**config.mk**
```make
export PLATFORM = asap7
export DESIGN_NAME = sn76489_bus_writer
export DESIGN_NICKNAME = d
export VERILOG_FILES = /design/src/rtl/sn76489_pkg.sv /design/src/rtl/sn76489_bus_writer_ready_timer.sv /design/src/rtl/sn76489_bus_writer.sv
export SDC_FILE = /design/constraint.sdc
export NUM_CORES = 1
export LEC_CHECK = 0
export ABC_CLOCK_PERIOD_IN_PS = 260
export BUFFER_PORTS_ARGS = -buffer_cell BUFx2_ASAP7_75t_R
export CAP_MARGIN = 20
export CORE_UTILIZATION = 51
export CORNER = TC
export CTS_CLUSTER_DIAMETER = 50
export DETAILED_ROUTE_END_ITERATION = 8
export PLACE_DENSITY = 0.77
export REMOVE_ABC_BUFFERS = 1
export SLEW_MARGIN = 5
export SYNTH_ARGS = -nofsm -noshare
export SYNTH_HDL_FRONTEND = slang
export SYNTH_HIERARCHICAL = 1
export SYNTH_MINIMUM_KEEP_SIZE = 0
export SYNTH_SLANG_ARGS = --single-unit
```
**constraint.sdc**
```tcl
# times in ps, capacitances in fF
create_clock -name clk -period 260 [get_ports clk]
set_input_delay 65 -clock clk [delete_from_list [all_inputs] [get_ports clk]]
set_output_delay 65 -clock clk [all_outputs]
set_load 10 [all_outputs]
```
**src/rtl/sn76489_pkg.sv**
```systemverilog
// Shared constants, target-register enum and write helpers for the SN76489 host bus writer.
package sn76489_pkg;

  localparam int LATCH_BIT = 7;
  localparam int CHAN_HI   = 6;
  localparam int CHAN_LO   = 5;
  localparam int TYPE_BIT  = 4;
  localparam int TONE_BITS = 10;

  localparam logic [1:0] NOISE_CHAN = 2'd3;
  localparam logic [3:0] VOLUME_OFF = 4'hF;

  typedef enum logic [1:0] {
    TGT_TONE  = 2'd0,
    TGT_VOL   = 2'd1,
    TGT_NOISE = 2'd2
  } target_e;

  function automatic target_e target_of(input logic [1:0] chan, input logic is_vol);
    if (is_vol)                 return TGT_VOL;
    else if (chan == NOISE_CHAN) return TGT_NOISE;
    else                         return TGT_TONE;
  endfunction

  // Latch bytes replace the low nibble, data bytes the upper six bits.
  function automatic logic [TONE_BITS-1:0] tone_write(input logic [TONE_BITS-1:0] cur,
                                                      input logic [7:0] d);
    if (d[LATCH_BIT]) return {cur[TONE_BITS-1:4], d[3:0]};
    else              return {d[5:0], cur[3:0]};
  endfunction

endpackage

```
**src/rtl/sn76489_bus_writer_ready_timer.sv**
```systemverilog
// READY wait-state timer: loads READY_CYCLES on start and counts down to zero; ready while at zero.
module ready_timer #(
  parameter int READY_CYCLES = 32
) (
  input  logic clk,
  input  logic reset,
  input  logic start,
  output logic ready
);

  localparam int CW = $clog2(READY_CYCLES + 1);

  logic [CW-1:0] count;

  always_ff @(posedge clk) begin
    if (reset)
      count <= '0;
    else if (start)
      count <= CW'(READY_CYCLES);
    else if (count != '0)
      count <= count - 1'b1;
  end

  assign ready = (count == '0);

endmodule

```
**src/rtl/sn76489_bus_writer.sv**
```systemverilog
// SN76489 host write decoder: latch/data byte protocol, register file and READY handshake.
// Define SN_READY_WAIT_EN to build the READY wait-state counter; otherwise ready is tied high.
module sn76489_bus_writer
  import sn76489_pkg::*;
#(
  parameter int COUNTER_BITS = 10,
  parameter int READY_CYCLES = 32
) (
  input  logic                    clk,
  input  logic                    reset,
  input  logic [7:0]              data,
  input  logic                    we_n,
  output logic                    ready,
  output logic [COUNTER_BITS-1:0] tone_freq0,
  output logic [COUNTER_BITS-1:0] tone_freq1,
  output logic [COUNTER_BITS-1:0] tone_freq2,
  output logic [3:0]              volume0,
  output logic [3:0]              volume1,
  output logic [3:0]              volume2,
  output logic [3:0]              volume3,
  output logic [2:0]              noise_control,
  output logic                    restart_noise
);

  if (COUNTER_BITS != TONE_BITS) begin : g_bad_counter_bits
    $error("sn76489_bus_writer: COUNTER_BITS must be 10");
  end

  logic       we_n_q;
  logic [1:0] chan_q;
  logic       is_vol_q;
  logic       accept;
  logic [1:0] chan_w;
  logic       is_vol_w;
  target_e    tgt;

  // A latch byte retargets the write in the same cycle it arrives.
  always_comb begin
    chan_w   = data[LATCH_BIT] ? data[CHAN_HI:CHAN_LO] : chan_q;
    is_vol_w = data[LATCH_BIT] ? data[TYPE_BIT]        : is_vol_q;
    tgt      = target_of(chan_w, is_vol_w);
  end

  assign accept = ~we_n & we_n_q & ready;

`ifdef SN_READY_WAIT_EN
  ready_timer #(.READY_CYCLES(READY_CYCLES)) u_ready_timer (
    .clk   (clk),
    .reset (reset),
    .start (accept),
    .ready (ready)
  );
`else
  assign ready = 1'b1;
`endif

  always_ff @(posedge clk) begin
    if (reset) begin
      we_n_q        <= 1'b1;
      chan_q        <= 2'd0;
      is_vol_q      <= 1'b0;
      tone_freq0    <= '0;
      tone_freq1    <= '0;
      tone_freq2    <= '0;
      volume0       <= VOLUME_OFF;
      volume1       <= VOLUME_OFF;
      volume2       <= VOLUME_OFF;
      volume3       <= VOLUME_OFF;
      noise_control <= 3'd0;
      restart_noise <= 1'b0;
    end else begin
      we_n_q        <= we_n;
      restart_noise <= accept && (tgt == TGT_NOISE);
      if (accept) begin
        chan_q   <= chan_w;
        is_vol_q <= is_vol_w;
        case (tgt)
          TGT_TONE: begin
            case (chan_w)
              2'd0:    tone_freq0 <= tone_write(tone_freq0, data);
              2'd1:    tone_freq1 <= tone_write(tone_freq1, data);
              default: tone_freq2 <= tone_write(tone_freq2, data);
            endcase
          end
          TGT_VOL: begin
            case (chan_w)
              2'd0:    volume0 <= data[3:0];
              2'd1:    volume1 <= data[3:0];
              2'd2:    volume2 <= data[3:0];
              default: volume3 <= data[3:0];
            endcase
          end
          TGT_NOISE: noise_control <= data[2:0];
          default:   ;
        endcase
      end
    end
  end

endmodule

```
Word-level counts from Yosys, hierarchy flattened
Index checks and enable logic that the tools add are counted.
{"block": "op_classes", "muxes": 4, "n_eq_ne": 5, "bitwise": 5, "reduce_logical": 16}
{"operator": "$reduce_and 4->1", "count": 6}
{"operator": "$reduce_and 3->1", "count": 4}
{"operator": "$eq 2x2->1 const B", "count": 3}
{"operator": "$mux 2", "count": 3}
{"operator": "$eq 2x1->1 const B", "count": 2}
{"operator": "$logic_not 2->1", "count": 2}
{"operator": "$not 1->1", "count": 4}
{"operator": "$reduce_or 3->1", "count": 1}
{"operator": "$reduce_and 2->1", "count": 1}
{"operator": "$reduce_or 2->1", "count": 1}
{"operator": "$and 1x1->1", "count": 1}
{"operator": "$logic_and 1x1->1", "count": 1}
{"operator": "$mux 1", "count": 1}
{"block": "totals", "out_inout_bits": 51, "elab_cells": 45, "in_bits": 11, "reg_bits": 54}

Logic depth before layout (Yosys ltp)
Gate-level depths: netlist of run 1.
{"block": "logic_depth", "depth_word": 6, "ltp_mapped": 7, "mapped_depth_nobuf": 5}

Least setup slack after synthesis of run 1
No wires, ideal clock.
{"block": "synth_path", "kind": "in2reg", "start": "input we_n", "end": "register tone_freq2[9]", "required_time_ps": 239.9, "arrival_time_ps": 215.3, "setup_slack_ps": 24.6, "setup_time_ps": 20.1, "path_stages": 5, "path_buffers": 1, "cell_sequence": "OR2x6 -> OR5x1 -> BUFx6f -> NAND2x1 -> OA211x2"}
{"block": "synth_via", "elab_chain_cells": 3}
{"item": "from (decl)", "line_no": "sn76489_bus_writer.sv:12", "text": "input logic we_n,"}
{"item": "$not 1->1", "line_no": "sn76489_bus_writer.sv:44", "text": "assign accept = ~we_n & we_n_q & ready;"}
{"item": "$and 1x1->1", "line_no": "sn76489_bus_writer.sv:44"}
{"item": "$reduce_and 4->1 (no line)"}
{"item": "to (signal assigned)", "line_no": "sn76489_bus_writer.sv:82", "text": "default: tone_freq2 <= tone_write(tone_freq2, data);"}
{"item": "to (decl)", "line_no": "sn76489_bus_writer.sv:16", "text": "output logic [COUNTER_BITS-1:0] tone_freq2,"}
Every way passes these cells.
A chain may end at the register's enable or synchronous reset.

Worst setup path in the final report of run 1
{"block": "layout_path", "start": "register tone_freq0[0]", "end": "output tone_freq0[0]"}
{"item": "from (decl)", "line_no": "sn76489_bus_writer.sv:14", "text": "output logic [COUNTER_BITS-1:0] tone_freq0,"}
{"item": "from (signal assigned)", "line_no": "sn76489_bus_writer.sv:80", "text": "2'd0: tone_freq0 <= tone_write(tone_freq0, data);"}
No word-level cell between the ends.

==> results of run 1 <==
[worst max path at each step]
stage / from / end / slack, ps / cells after the start
final: tone_freq0[0] / tone_freq0[0] / 12 / 2
after global placement: data[7] / tone_freq0[1] / 2 / 6
after detailed placement: data[7] / noise_control[2] / -3 / 7
after global routing: tone_freq1[3] / tone_freq1[3] / 6 / 2
after floorplan: reset / chan_q[1] / 15 / 2
after CTS: tone_freq2[9] / tone_freq2[9] / 12 / 2
[routing by layer]
metal	part of all wire, %	vias to the layer above
M1	-	1025
M2	41	1356
M3	47	127
M4	7.0	42
M5	4.2	0
M6	0	0
M7	0	-
[flip-flops by register name (all words and copies together), names as in the netlist]
| register | count |
|---|---|
| tone_freq0 | 10 |
| tone_freq2 | 10 |
| volume0 | 4 |
| tone_freq1 | 10 |
| volume2 | 4 |
| we_n_q | 1 |
| noise_control | 3 |
| is_vol_q | 1 |
| restart_noise | 1 |
| chan_q | 2 |
| volume3 | 4 |
| volume1 | 4 |
[per-stage QoR]
step	setup WS (ps)	hold slack [ps]	total power [mW]	setup TNS, ps	utilization (%)
final	12.05	27.97	0.4542	0	63.00
after global routing	5.985	24.92	0.4652	0	63.00
after CTS	12.39	25.68	0.4552	0	63.00
after detailed placement	-2.910	82.34	0.3489	-2.910	61.34
after global placement	1.705	82.24	0.3485	0	61.34
after floorplan	15.23	62.41	0.3257	0	-
[layout by cell type (no fill, tap or decap), drive strengths merged]
cell type,netlist,final
OR2,7,7
OR3,5,5
OR4,4,4
NAND2,54,54
AO21,15,15
AO221,2,2
TIEHI,1,1
OA211,35,35
DFFHQN,54,54
AND3,2,2
OA21,17,17
OAI21,1,1
OR5,2,2
CKINVDC,0,2
BUF,17,76
AOI21,1,1
AO32,1,1
INV,58,59
AND4,2,2
NOR2,3,3
[synthesized netlist by cell type, drive strengths merged]
| master | instances | area, um2 |
|---|---|---|
| AND4 | 2 | 0.2041 |
| NOR2 | 3 | 0.2624 |
| OAI21 | 1 | 0.1166 |
| OA21 | 17 | 1.735 |
| OR3 | 5 | 0.4374 |
| OR2 | 7 | 0.7290 |
| OR5 | 2 | 0.2333 |
| AO21 | 15 | 1.312 |
| TIEHI | 1 | 0.04374 |
| AO32 | 1 | 0.1166 |
| AND3 | 2 | 0.1750 |
| DFFHQN | 54 | 15.75 |
| BUF | 17 | 1.516 |
| OR4 | 4 | 0.4082 |
| AOI21 | 1 | 0.1166 |
| NAND2 | 54 | 4.782 |
| AO221 | 2 | 0.2916 |
| OA211 | 35 | 4.082 |
| INV | 58 | 2.552 |
[power by group through the flow]
stage / sequential (mW) / combinational [mW] / clock, mW
floorplan: 0.270 / 0.0558 / 0
global placement: 0.271 / 0.0779 / 0
detailed placement: 0.271 / 0.0783 / 0
CTS: 0.259 / 0.0786 / 0.117
global route: 0.260 / 0.0813 / 0.124
finish: 0.259 / 0.0783 / 0.116
[kinds of logic after synthesis]
group / Yosys count / synth area share (%)
and+or+nand+nor: 79 / 20.74
buffers and inverters: 75 / 11.67
AOI/OAI and AO/OA: 72 / 22.29
DFF: 54 / 45.17
other: 1 / 0.1255
[critical path, cell delays in order (launching register included)]
cell,delay [ps]
DFFHQNx1,67
INVx1,13
BUFx2,38
[layout make-up]
class / instances / area (um2)
fillers: 372 / 24.60
flip-flops and latches: 54 / 15.75
multi-input cells: 151 / 15.00
repair buffers: 71 / 5.686
inverters: 58 / 2.552
well taps: 60 / 1.750
clock inverters: 3 / 0.7436
clock buffers: 5 / 0.3645
tie cells: 1 / 0.04374
==> results.json, run 1 <==
{
  "status": "completed",
  "start_util_pct": 52.43,
  "worst_pin_slew_ps": 73.44,
  "cts_resized": 0,
  "fin_crit_ps": 247.9,
  "cts_buffer_depth": 2,
  "cts_buffers": 5,
  "grt_max_degree": 48,
  "min_path_cells": 2,
  "ctsHoldBuffers": 0,
  "p_sw_share_pct": 31.86,
  "postRouteAntennaNets": 0,
  "start_kind": "flop",
  "ys_ff_latch": 54,
  "die_h_um": 10.27,
  "drc_errors": 0,
  "hpwl_um": 471.3,
  "die_w_um": 10.27,
  "drt_wl_total_um": 644,
  "dp_cells": 395,
  "max_freq_ghz": 4.033,
  "path_max_fanout": 2,
  "synth_area_um2": 34.86,
  "end_kind": "output port",
  "num_rows": 30,
  "rr_endpoint": "tone_freq2[2]",
  "netlist_instances": 281,
  "r2r_cells": 4,
  "grt_usage_pct": 7.390,
  "power.leakage_nw": 41.00,
  "cts-root-buf": "BUFx2",
  "cp.required_ps": 195,
  "clk_pin_slew_ps": 59,
  "wl_per_cell_um": 1.598,
  "area_growth_pct": 20.16,
  "drt_iter0_markers": 51,
  "postCtsSetupBuffers": 0,
  "final_cells": 403,
  "cts_tree": "built",
  "power_frac_clock_pct": 25.6,
  "ys_warn_count": 32,
  "grt_busiest_layer": "M2",
  "core_area_um2": 66.48,
  "io_buffer_count": 60,
  "finalSetupViolCount": 0,
  "pwr-share-comb_pct": 17.2,
  "arrival_ps": 183,
  "hp-class": "in2reg",
  "worstHoldEndpoint": "restart_noise",
  "cts.sinks": 54,
  "gp_congestion": 0.5207,
  "postLayoutCellArea_um2": 41.89,
  "slew_headroom_pct": 77.05,
  "ys_seq_area_share_pct": 45.17,
  "powerDensity_mw_per_mm2": 10840,
  "grt_use_m4_pct": 2.507,
  "io_pins": 62,
  "crit_type": "reg2out",
  "vias": 2550,
  "grt_pass1_vias": 2399,
  "post-route-period-util_pct": 95.36,
  "htree_levels": 2,
  "hold_viol_final": 0,
  "m3_length_um": 303,
  "p_int_uw": 309.5,
  "place_area_um2": 40.78,
  "r2r_setup_slack_ps": 18,
  "rsz0062_at_grt": "no",
  "pwr-share-seq_pct": 57.1,
  "antenna_cells": 0,
  "crit-reg2reg-launch": "we_n_q",
  "grt-ovfl-total": 0,
  "finalNetCount": 353,
  "clkLatencyLatePin_ps": 62,
  "vdd_drop_max_mv": 3.368,
  "slew_violations": 0,
  "vias_per_cell": 6.328,
  "grt_pass1_wl_um": 1058,
  "synth_cell_type_count": 25,
  "wl_m4_um": 45,
  "grt_use_m2_pct": 16.91,
  "wl_m2_um": 267,
  "grt.m3_usage_pct": 14.07,
  "firstDrtPassIters": 2,
  "cap_violations": 0,
  "power.switching_uw": 144.7,
  "worstHoldStart": "reset",
  "syn_avg_cell_area_um2": 0.1241,
  "drive_gt1_share_pct": 40.82,
  "dieArea_um2": 105.4,
  "skew_ps": 8.425
}
No activity file was read; power rests on OpenSTA's default activity.
==> run 2: changes to the inputs <==
- PLACE_DENSITY: 0.77 -> 0.85
==> run 2 against run 1 <==
Against the previous run: worst setup slack got worse by 2.5 ps; register-to-register slack about the same; maximum frequency is 0.99% lower; flip-flop and latch count stayed put; first-iteration DRC count is 18% lower; clock-buffer cell count is the same; clock power about the same; global-route usage rose by 0.15 points; worst hold slack got worse by 3.8 ps; utilization fell by 0.53 points; largest cell class unchanged; final area fell by 0.84%.
==> results.json, run 2 (same netlist as run 1, synthesis figures left out) <==
{
  "cap_violations": 0,
  "drt_iter0_markers": 42,
  "cts_tree": "built",
  "crit_type": "reg2out",
  "clk_pin_slew_ps": 57,
  "firstDrtPassIters": 3,
  "dieArea_um2": 105.4,
  "slew_headroom_pct": 77.23,
  "m3_length_um": 305,
  "die_h_um": 10.27,
  "power_uw": 455.5,
  "drt_wl_total_um": 646,
  "grt-ovfl-total": 0,
  "num_rows": 30,
  "drive_gt1_share_pct": 40.47,
  "worst_slack_ps": 9.586,
  "min_path_cells": 2,
  "io_pins": 62,
  "multi_input_area_um2": 15.00,
  "cts-root-buf": "BUFx2",
  "hp-class": "in2reg",
  "power.leakage_nw": 40.74,
  "grt_usage_pct": 7.540,
  "vdd_drop_max_mv": 3.022,
  "reg.largest.list": "tone_freq0 (10), tone_freq1 (10), tone_freq2 (10)",
  "vias": 2522,
  "cts_buffer_depth": 2,
  "drc_errors": 0,
  "finalSetupViolCount": 0,
  "start_kind": "flop",
  "end_kind": "output port",
  "wl_m4_um": 51,
  "post-route-period-util_pct": 96.31,
  "pre_cts_slack_ps": -0.1258,
  "vias_per_cell": 6.289,
  "fill_cells": 358,
  "io_buffer_count": 60,
  "htree_levels": 2,
  "layout_common_cells": "65 x BUFx2, 57 x INVx1, 54 x DFFHQNx1",
  "area_growth_pct": 19.15,
  "register_area_um2": 15.75,
  "postRouteAntennaNets": 0,
  "grt_pass1_vias": 2319,
  "wl_per_cell_um": 1.611,
  "wl_m2_um": 257,
  "powerDensity_mw_per_mm2": 10970,
  "clkLatencyLatePin_ps": 62,
  "holdWs_ps": 24.21,
  "ctsHoldBuffers": 0,
  "cts_resized": 0,
  "cts.sinks": 54,
  "cp.required_ps": 195,
  "antenna_cells": 0,
  "postCtsSetupBuffers": 0,
  "gp_congestion": 0.5057,
  "hold_viol_final": 0,
  "hpwl_um": 476.6,
  "start_util_pct": 52.43,
  "worst_pin_slew_ps": 72.85,
  "die_w_um": 10.27,
  "slew_violations": 0,
  "arrival_ps": 185,
  "fin_crit_ps": 250.4,
  "max_freq_ghz": 3.993,
  "status": "completed",
  "grt_max_degree": 48,
  "rsz0062_at_grt": "no",
  "final_util_pct": 62.48,
  "path_max_fanout": 2,
  "r2r_cells": 4,
  "skew_ps": 8.314,
  "grt_pass1_wl_um": 1060,
  "core_area_um2": 66.48,
  "finalNetCount": 351,
  "cts_buffers": 5,
  "layout_commonest_cell": "BUFx2"
}
==> run 2: cell count changes in the layout (fill, tap and decap cells not counted) <==
cell and change:
CKINVDCx6p67 +1, CKINVDCx5p33 -2, INVx6 +1, BUFx3 -2
==> run 2: worst max-delay path, stage by stage (launching register included) <==
cell and delay, ps:
DFFHQNx1 69, INVx1 14, BUFx2 38
==> run 2: final timing paths <==
kind                    start               end  slack [ps]
min reg2reg        volume0[1]        volume0[1]          80
max reg2reg            we_n_q     tone_freq2[3]          18
min                     reset     restart_noise          24
max          noise_control[2]  noise_control[2]          10
==> run 2: power breakdown <==
part	internal, mW	switching (mW)	total, mW
logic	0.0265	0.0513	0.0778
registers	0.254	0.00569	0.259
clock network	0.0294	0.0888	0.118
total	0.310	0.146	0.455
==> run 2: cell type report <==
cell class	instances	share of cell area, %
flip-flops and latches	54	37.91
multi-input cells	151	36.12
repair buffers	69	13.27
inverters	58	6.143
well taps	60	4.212
clock inverters	3	1.369
clock buffers	5	0.8775
tie cells	1	0.1053
==> run 2: per-layer routing <==
metal  part of all wire, %  vias up  track usage [%]
M1                       -     1021                -
M2                      40     1311            17.02
M3                      47      152            14.21
M4                     7.9       38            2.395
M5                     5.1        0            3.310
M6                       0        0                0
M7                       0        -                0
==> run 2: stage by stage <==
stage | area (um2) | TNS (ps) | std cells
final | 41.54 | 0 | 401
after global routing | 41.54 | 0 | 401
after CTS | 41.54 | 0 | 401
after detailed placement | 40.61 | -0.1258 | 393
after global placement | 40.61 | 0 | 393
after floorplan | 33.34 | 0 | 264
==> run 3: changes to the inputs <==
- ABC_AREA: unset -> 1
- PLACE_DENSITY: 0.85 -> 0.83
- REMOVE_ABC_BUFFERS: 1 -> unset
==> run 3 against run 2 <==
Against the previous run: critical path depth grew 4; clock-buffer cell count grew 3; maximum frequency grew 1.9%; non-clock buffer count grew 16; largest cell class is now multi-input combinational cells; register-to-register slack lost 3 ps; routed wire length grew 7.6%; first-iteration DRC count shrank 7.1%.
==> results.json, run 3 <==
{
  "vdd_drop_max_mv": 2.431,
  "antenna_cells": 0,
  "wl_per_cell_um": 1.548,
  "ctsHoldBuffers": 0,
  "synth_cell_type_count": 19,
  "skew_ps": 6.859,
  "dieArea_um2": 121.6,
  "end_kind": "flop",
  "clk_pin_slew_ps": 49,
  "path_max_fanout": 10,
  "finalSetupViolCount": 0,
  "cts_buffer_depth": 2,
  "r2r_setup_slack_ps": 14,
  "finalNetCount": 393,
  "ys_seq_area_share_pct": 37.88,
  "post-route-period-util_pct": 94.54,
  "powerDensity_mw_per_mm2": 9644,
  "cts.sinks": 54,
  "area_growth_pct": 20.31,
  "start_kind": "flop",
  "grt_pass1_wl_um": 1173,
  "fill_cells": 413,
  "synth_area_leaders": "DFFHQNx1 38%, NAND3x1 14%, OAI21x1 13%, AOI21x1 13%, INVx1 5.9%",
  "ys.flop_type": "DFFHQNx1",
  "core_area_um2": 79.87,
  "min_path_cells": 2,
  "drc_errors": 0,
  "reg.largest.list": "tone_freq0 (10), tone_freq1 (10), tone_freq2 (10)",
  "synth_commonest_cells": "56 x INVx1, 54 x DFFHQNx1, 47 x OAI21x1",
  "postRouteAntennaNets": 0,
  "hpwl_um": 549.5,
  "worstHoldStart": "we_n",
  "synth_top_cell_area_share_pct": 37.88,
  "crit_type": "reg2reg",
  "grt_usage_pct": 7.304,
  "drt_wl_total_um": 695,
  "crit-reg2reg-launch": "chan_q[1]",
  "rr_endpoint": "tone_freq2[0]",
  "syn_avg_cell_area_um2": 0.1358,
  "arrival_ps": 288,
  "slew_violations": 0,
  "grt_max_degree": 32,
  "r2r_cells": 6,
  "worstHoldEndpoint": "we_n_q",
  "firstDrtPassIters": 2,
  "cts_buffers": 5,
  "power_uw": 482.3,
  "ys_warn_count": 32,
  "yosysTopAreaCell": "DFFHQNx1",
  "ys_async_sr_fraction_pct": 0,
  "drive_gt1_share_pct": 31.33,
  "grt-ovfl-total": 0,
  "io_pins": 62,
  "place_area_um2": 49.30,
  "fin_crit_ps": 245.8,
  "hp-class": "in2reg",
  "layout_common_cells": "65 x BUFx2, 56 x INVx1, 54 x DFFHQNx1",
  "netlist_instances": 306,
  "rsz0062_at_grt": "no",
  "vias": 2697,
  "status": "completed",
  "clkLatencyLatePin_ps": 59,
  "die_w_um": 11.03,
  "worst_pin_slew_ps": 110.6,
  "postCtsSetupBuffers": 0,
  "synth_area_um2": 41.57,
  "cts-root-buf": "BUFx2",
  "power.leakage_nw": 44.21,
  "grt_pass1_vias": 2648,
  "drt_iter0_markers": 39,
  "layout_commonest_cell": "BUFx2",
  "ys_ff_latch": 54,
  "hold_viol_final": 0,
  "cts_tree": "built",
  "postLayoutCellArea_um2": 50.01,
  "gp_congestion": 0.5329,
  "cap_violations": 0,
  "slew_headroom_pct": 65.45,
  "cp.required_ps": 302,
  "cts_resized": 0,
  "htree_levels": 2,
  "die_h_um": 11.03,
  "synth_nets": 317,
  "max_freq_ghz": 4.068,
  "start_util_pct": 52.05,
  "num_rows": 33,
  "vias_per_cell": 6.007,
  "synth_most_common_cell": "INVx1",
  "io_buffer_count": 60
}
run 3: cell count changes in the layout (fill, tap and decap cells not counted), moves of 5 or more:
cell     delta
OA211x2    -33
AO21x1     -14
NOR2x2     +12
NAND2x1    -38
BUFx3      +13
OR3x1       -5
AOI21x1    +45
NAND3x1    +36
OAI21x1    +46
OA21x2     -17
run 3: worst max path at each step:
| stage | to | start | slack [ps] |
|---|---|---|---|
| 6_report | tone_freq2[0] | chan_q[1] | 14 |
| 5_1_grt | tone_freq2[0] | chan_q[1] | 6 |
| 4_1_cts | volume0[0] | volume0[0] | 15 |
| 3_5_place_dp | tone_freq2[6] | data[7] | -13 |
| 3_3_place_gp | tone_freq2[5] | data[7] | -11 |
| 2_1_floorplan | tone_freq2[0] | chan_q[1] | 4 |
run 3: kinds of logic after synthesis:
kind of cell,synth area share (%)
flops,37.88
simple gates,25.89
other cells,0.1052
compound gates,26.87
buf+inv,9.260
run 3: metal layers:
layer,vias up,part of all wire [%],track usage [%],wire length [um]
M1,1127,-,-,-
M2,1413,39,15.41,272
M3,124,48,14.75,333
M4,33,9.2,3.154,64
M5,0,3.5,2.287,24
M6,0,0,0,0
M7,-,0,0,0
run 3: per-stage QoR:
stage	std cells	hold slack [ps]	setup WS, ps	util (%)	TNS (ps)
3_3_place_gp	441	51.70	-10.77	61.72	-290.9
6_report	449	24.13	14.20	62.61	0
3_5_place_dp	441	51.97	-12.87	61.72	-415.7
4_1_cts	449	22.97	14.72	62.61	0
2_1_floorplan	306	50.32	3.568	-	0
5_1_grt	449	19.33	5.874	62.61	0
run 3: final cells by class:
class / instances / area, um2 / share of cell area, %
Multi-Input combinational cell: 177 / 21.93 / 43.85
Sequential cell: 54 / 15.75 / 31.49
Timing Repair Buffer: 85 / 7.086 / 14.17
Inverter: 58 / 2.566 / 5.131
Tap cell: 66 / 1.925 / 3.848
Clock buffer: 8 / 0.7144 / 1.429
Tie cell: 1 / 0.04374 / 0.08746
run 3: power breakdown:
part | switching (mW) | internal, mW | leakage [nW]
registers | 0.00355 | 0.252 | 11.8
logic | 0.0786 | 0.0311 | 31.7
clock network | 0.0763 | 0.0406 | 0.750
total | 0.159 | 0.324 | 44.2
run 3: critical path: stages (launching register included):
cell,delay [ps]
DFFHQNx1,73
NOR2x2,24
NOR2x2,29
NOR2x2,26
NOR2x2,40
NAND3x1,18
AOI21x1,15
